File: config.mk
export PLATFORM = ihp-sg13g2
export DESIGN_NAME = input_image_loader
export DESIGN_NICKNAME = d
export VERILOG_FILES = /design/src/rtl/cnn_pkg.sv /design/src/rtl/pixel_binarizer.sv /design/src/rtl/input_image_loader.sv
export SDC_FILE = /design/constraint.sdc
export NUM_CORES = 2
export LEC_CHECK = 0
export BUFFER_PORTS_ARGS = -buffer_cell sg13g2_buf_1
export CAP_MARGIN = 20
export CORE_ASPECT_RATIO = 1.75
export CORE_MARGIN = 20
export CORE_UTILIZATION = 50
export DETAILED_ROUTE_END_ITERATION = 12
export HOLD_SLACK_MARGIN = 0.08
export PLACE_DENSITY = 0.75
export SYNTH_ARGS = -nofsm -noshare
export SYNTH_HDL_FRONTEND = slang
export SYNTH_SLANG_ARGS = --single-unit
File: constraint.sdc
create_clock -name CLK -period 2.6 [get_ports CLK]
set_input_delay 0.13 -clock CLK [delete_from_list [all_inputs] [get_ports CLK]]
set_output_delay 0.13 -clock CLK [all_outputs]
set_load 0.05 [all_outputs]
File: src/rtl/cnn_pkg.sv
// Shared constants and types for the binary CNN datapath.
// Used by the image loader, conv_layer and the downstream layers.
package cnn_pkg;

  localparam int IMG_W      = 28;
  localparam int IMG_H      = 28;
  localparam int N_PIX      = 784;
  localparam int PIX_W      = 8;
  localparam int BIN_THRESH = 128;
  localparam int KSIZE      = 5;
  localparam int CONV_W     = 24;

  typedef enum logic {
    LOAD = 1'b0,
    DONE = 1'b1
  } ld_state_t;

endpackage

File: src/rtl/pixel_binarizer.sv
// Combinational unsigned threshold compare of one grayscale pixel.
// Output is 1 when the pixel is at or above THRESH.
module pixel_binarizer #(
  parameter int PIX_W  = 8,
  parameter int THRESH = 128
) (
  input  logic [PIX_W-1:0] pix,
  output logic             bin
);

  localparam logic [PIX_W-1:0] TH = PIX_W'(THRESH);

  assign bin = (pix >= TH);

endmodule

File: src/rtl/input_image_loader.sv
// Streams row-major grayscale pixels in, binarises them and assembles
// the flat input_node vector for conv_layer.
module input_image_loader #(
  parameter int IMG_W  = cnn_pkg::IMG_W,
  parameter int IMG_H  = cnn_pkg::IMG_H,
  parameter int PIX_W  = cnn_pkg::PIX_W,
  parameter int THRESH = cnn_pkg::BIN_THRESH
) (
  input  logic                   CLK,
  input  logic                   NRST,
  input  logic                   next,
  input  logic                   in_valid,
  input  logic                   in_sof,
  input  logic [PIX_W-1:0]       in_data,
  output logic                   in_ready,
  output logic [IMG_W*IMG_H-1:0] input_node,
  output logic                   input_finish,
  output logic [9:0]             pix_count,
  output logic                   err_sync
);

  import cnn_pkg::*;

  localparam int N = IMG_W * IMG_H;
  localparam logic [9:0] LAST = 10'(N - 1);
  localparam logic [N-1:0] ONE = {{(N-1){1'b0}}, 1'b1};

  ld_state_t      state_q, state_d;
  logic [9:0]     cnt_q, cnt_d;
  logic [N-1:0]   node_q, node_d;
  logic           fin_q, fin_d;
  logic           err_q, err_d;
  logic [9:0]     wr_idx;
  logic [N-1:0]   wr_sel;
  logic           accept;
  logic           resync;
  logic           pix_bin;

  pixel_binarizer #(
    .PIX_W  (PIX_W),
    .THRESH (THRESH)
  ) u_bin (
    .pix (in_data),
    .bin (pix_bin)
  );

  always_comb begin
    state_d  = state_q;
    cnt_d    = cnt_q;
    node_d   = node_q;
    fin_d    = fin_q;
    err_d    = err_q;
    in_ready = 1'b0;
    wr_idx   = cnt_q;
    wr_sel   = '0;
    resync   = 1'b0;
    unique case (state_q)
      LOAD: in_ready = NRST & ~next;
      DONE: in_ready = 1'b0;
      default: in_ready = 1'b0;
    endcase
    accept = in_valid & in_ready;
    if (accept) begin
      // A start-of-frame mid-stream restarts the write pointer at bit 0.
      resync = in_sof & (cnt_q != 10'd0);
      wr_idx = resync ? 10'd0 : cnt_q;
      wr_sel = ONE << wr_idx;
      node_d = (node_q & ~wr_sel) | ({N{pix_bin}} & wr_sel);
      cnt_d  = wr_idx + 10'd1;
      if (resync) err_d = 1'b1;
      if (wr_idx == LAST) begin
        state_d = DONE;
        fin_d   = 1'b1;
      end
    end
  end

  always_ff @(posedge CLK) begin
    if (!NRST || next) begin
      state_q <= LOAD;
      cnt_q   <= '0;
      node_q  <= '0;
      fin_q   <= 1'b0;
      err_q   <= 1'b0;
    end else begin
      state_q <= state_d;
      cnt_q   <= cnt_d;
      node_q  <= node_d;
      fin_q   <= fin_d;
      err_q   <= err_d;
    end
  end

  assign input_node   = node_q;
  assign input_finish = fin_q;
  assign pix_count    = cnt_q;
  assign err_sync     = err_q;

endmodule
==> metrics.md <==
| Metric | Value |
|---|---|
| CP Capture Type | `register` |
| Reg clk slew, reported paths | `0.03 ns` |
| Reg2reg end | `input_node[520]` |
| Max-cap viol count | `0` |
| Deepest clock path buffer count | `3` |
| Row count | `129` |
| GRT Util Overall | `16.7%` |
| Vias per inst | `6.20` |
| Psw | `0.00422 W` |
| First-pass GRT wire length | `310 mm` |
| Leading cell types by count after synthesis | `dfrbpq_1, nor2_1, a21oi_1` |
| Filler cells | `7,091` |
| Final hold violations | `0` |
| Average size of a mapped cell | `17.3 sq um` |
| Crit path launch type | `register` |
| Power Internal | `0.0239 W` |
| Worst EP required | `2.83 ns` |
| Clock power frac | `39.1%` |
| HP Start | `in_data[7]` |
| Register bit total from synthesis | `796` |
| Setup TNS | `0 ns` |
| Via count | `36,163` |
| Critical path type | `register to register` |
| Clock Skew | `0.0146 ns` |
| Yosys warning count | `1` |
| Status | `complete, but fails checks` |
| Count of unique library cells instantiated by Yosys | `37` |
| Synth top area share | `56.2%` |
| Mapped Cells | `4,002` |
| DP HPWL | `179 mm` |
| Htree depth | `4` |
| Die Y | `533 um` |
| Tcrit/Tclk final | `90.3%` |
| Root Buffer | `buf_16` |
| CTS Sinks | `796` |
| R2R Setup Slk | `0.25 ns` |
| Antenna viol nets, final | `0` |
| Pin count of the biggest net entering global routing | `17` |
| Peak supply drop | `7.75 mV` |
| Core Util, Final | `61.8%` |
| Min-Delay Path Class | `input port to register` |
| Top-count cell post-synth | `dfrbpq_1` |
| Residual DRC | `0` |
| FF+latch area | `39,000 sq um` |
| Initial Util | `50.6%` |
| Iter 0 DRT Violations | `2,981` |
| Worst Hold Depth | `3` |
| Synth area leaders | `dfrbpq_1, a21oi_1, nor2_1, o21ai_1, buf_4` |
| Placer Congestion | `0.635` |
| Hold Crit Endpoint | `input_node[770]` |
| Pwr Density | `332 nW/um^2` |
| Die footprint | `171,000 sq um` |
| Routed wire length | `225 mm` |
| I/O pin cnt | `810` |
| Final Critical Period | `2.35 ns` |
| Tap Cells | `0` |
| Fmax | `426 MHz` |
| I/O Buffers | `802` |
| Failing checks | `fanout limit` |
| Gr ovfl total | `0` |
| TritonCTS buffer count | `117` |
| CORE AREA | `137,000 sq um` |
| Post-synth top area cell | `dfrbpq_1` |
| Proportion of layout cells with a drive suffix above 1 | `5.28%` |
| DRT Pass-1 Iters | `5` |
| Relative slew margins | `73.5%` |
| DR WL/cell | `38.5 um` |
| Sequential-to-total area share from yosys stat | `56.2%` |
| Measured slew at the worst slew-check pin | `0.666 ns` |
| Unrepaired setup endpoints after global routing | `no` |
| Syn Std Cell Area | `69,400 sq um` |
| Area of the multi-input gates | `23,200 sq um` |
| R2r startpoint | `pix_count[3]` |
| Antenna violations before repair | `3` |
| Count of final setup violators | `0` |
| Pins over their fanout limit | `1` |
| Prevailing post-synth register cell | `dfrbpq_1` |
| Worst Path Max Fanout | `8` |
| P_leak | `3710 nW` |
| Worst r2r path cells | `8` |
| Area grow syn2layout | `22.1%` |
| Final nets | `5,832` |
| CTS tree | `done` |
| Reg power frac | `59.1%` |
| Critical path data arrival time | `2.58 ns` |
| Clock Latency Late Sink | `0.37 ns` |
| Die width | `322 um` |
| Gate power share | `1.8%` |
| Vias in the first global route | `34,441` |
| Slew Limit Fails | `0` |
| Switching fraction of total power | `15.0%` |
## critical path, cell delays in order, from the launching register on
cell and delay [ns]:
dfrbpq_1 0.27, buf_1 0.20, nand2b_1 0.18, nor4_1 0.56, buf_1 0.31, and2_1 0.33, buf_1 0.19, a21oi_1 0.08
nor2_1 0.09
## how the worst max path moves through the flow
stage / from / slack [ns] / end
CTS: pix_count[3] / 0.24 / input_node[520]
floorplan: pix_count[1] / 1.18 / input_node[12]
global route: pix_count[3] / 0.09 / input_node[584]
finish: pix_count[3] / 0.25 / input_node[520]
global placement: pix_count[3] / 0.31 / input_node[520]
detailed placement: pix_count[3] / 0.27 / input_node[520]
## placed cells by master (no fill, tap or decap), types with 24 or more instances in the layout
cell,n
o21ai_1,524
nand3_1,46
nand2_2,30
nor2_1,783
tiehi,796
buf_1,1320
dfrbpq_1,796
inv_1,24
buf_16,129
buf_2,65
nor3_1,263
a21oi_1,781
and2_1,44
nor2_2,32
nand2_1,54
## area by class of cell
| class | instances | share of cell area, % |
|---|---|---|
| multi-input cells | 2668 | 27.4 |
| clock buffers | 129 | 6.91 |
| inverters | 25 | 0.167 |
| tie cells | 796 | 6.82 |
| repair buffers | 1415 | 12.6 |
| flip-flops and latches | 796 | 46.0 |
| diodes | 3 | 0.0193 |
| clock inverters | 1 | 0.0129 |
## metrics by stage
stage,power (W),instance area [sq um],cells,hold WS (ns),worst slack (ns)
2_1_floorplan,0.0171,75100,4797,0.353,1.18
3_3_place_gp,0.0172,78800,5698,0.269,0.305
3_5_place_dp,0.0172,78800,5698,0.274,0.266
4_1_cts,0.0280,84700,5830,0.0972,0.243
5_1_grt,0.0285,84700,5830,0.130,0.0901
6_report,0.0281,84700,5833,0.181,0.253
## layer usage
metal | global-route usage (%) | routed length [um] | vias to the layer above
Metal1 | - | - | 17021
Metal2 | 39.4 | 104000 | 17256
Metal3 | 27.0 | 104000 | 1846
Metal4 | 1.52 | 16600 | 40
Metal5 | 0 | 315 | -
## sequential cells by signal, summed over array words and instances, names as in the netlist
name and count:
err_sync 1, input_finish 1, pix_count 10, input_node 784
## cell families (layout without fill, tap and decap cells)
kind of cell	Yosys count	after routing	share of synthesized area, %
mux	5	5	0.131
other cells	1	799	0.0105
xor+xnor	1	1	0.0209
buf+inv	537	1570	10.3
compound gates	1321	1321	17.4
flops	796	796	56.2
simple gates	1341	1341	15.9
## power groups by stage
stage / clock [W] / sequential (W) / combinational [W]
floorplan: 0 / 0.0167 / 0.000366
global placement: 0 / 0.0167 / 0.000454
detailed placement: 0 / 0.0167 / 0.000461
CTS: 0.0109 / 0.0166 / 0.000466
global route: 0.0114 / 0.0166 / 0.000566
finish: 0.0110 / 0.0166 / 0.000506
## repair_timing
item                                   4_1_cts  5_1_grt
hold buffers                                 2        0
resized for setup                            0        0
setup buffers                                0        0
endpoints found under the hold margin        2        0
Note: power is estimated with default switching activity, not from simulation.
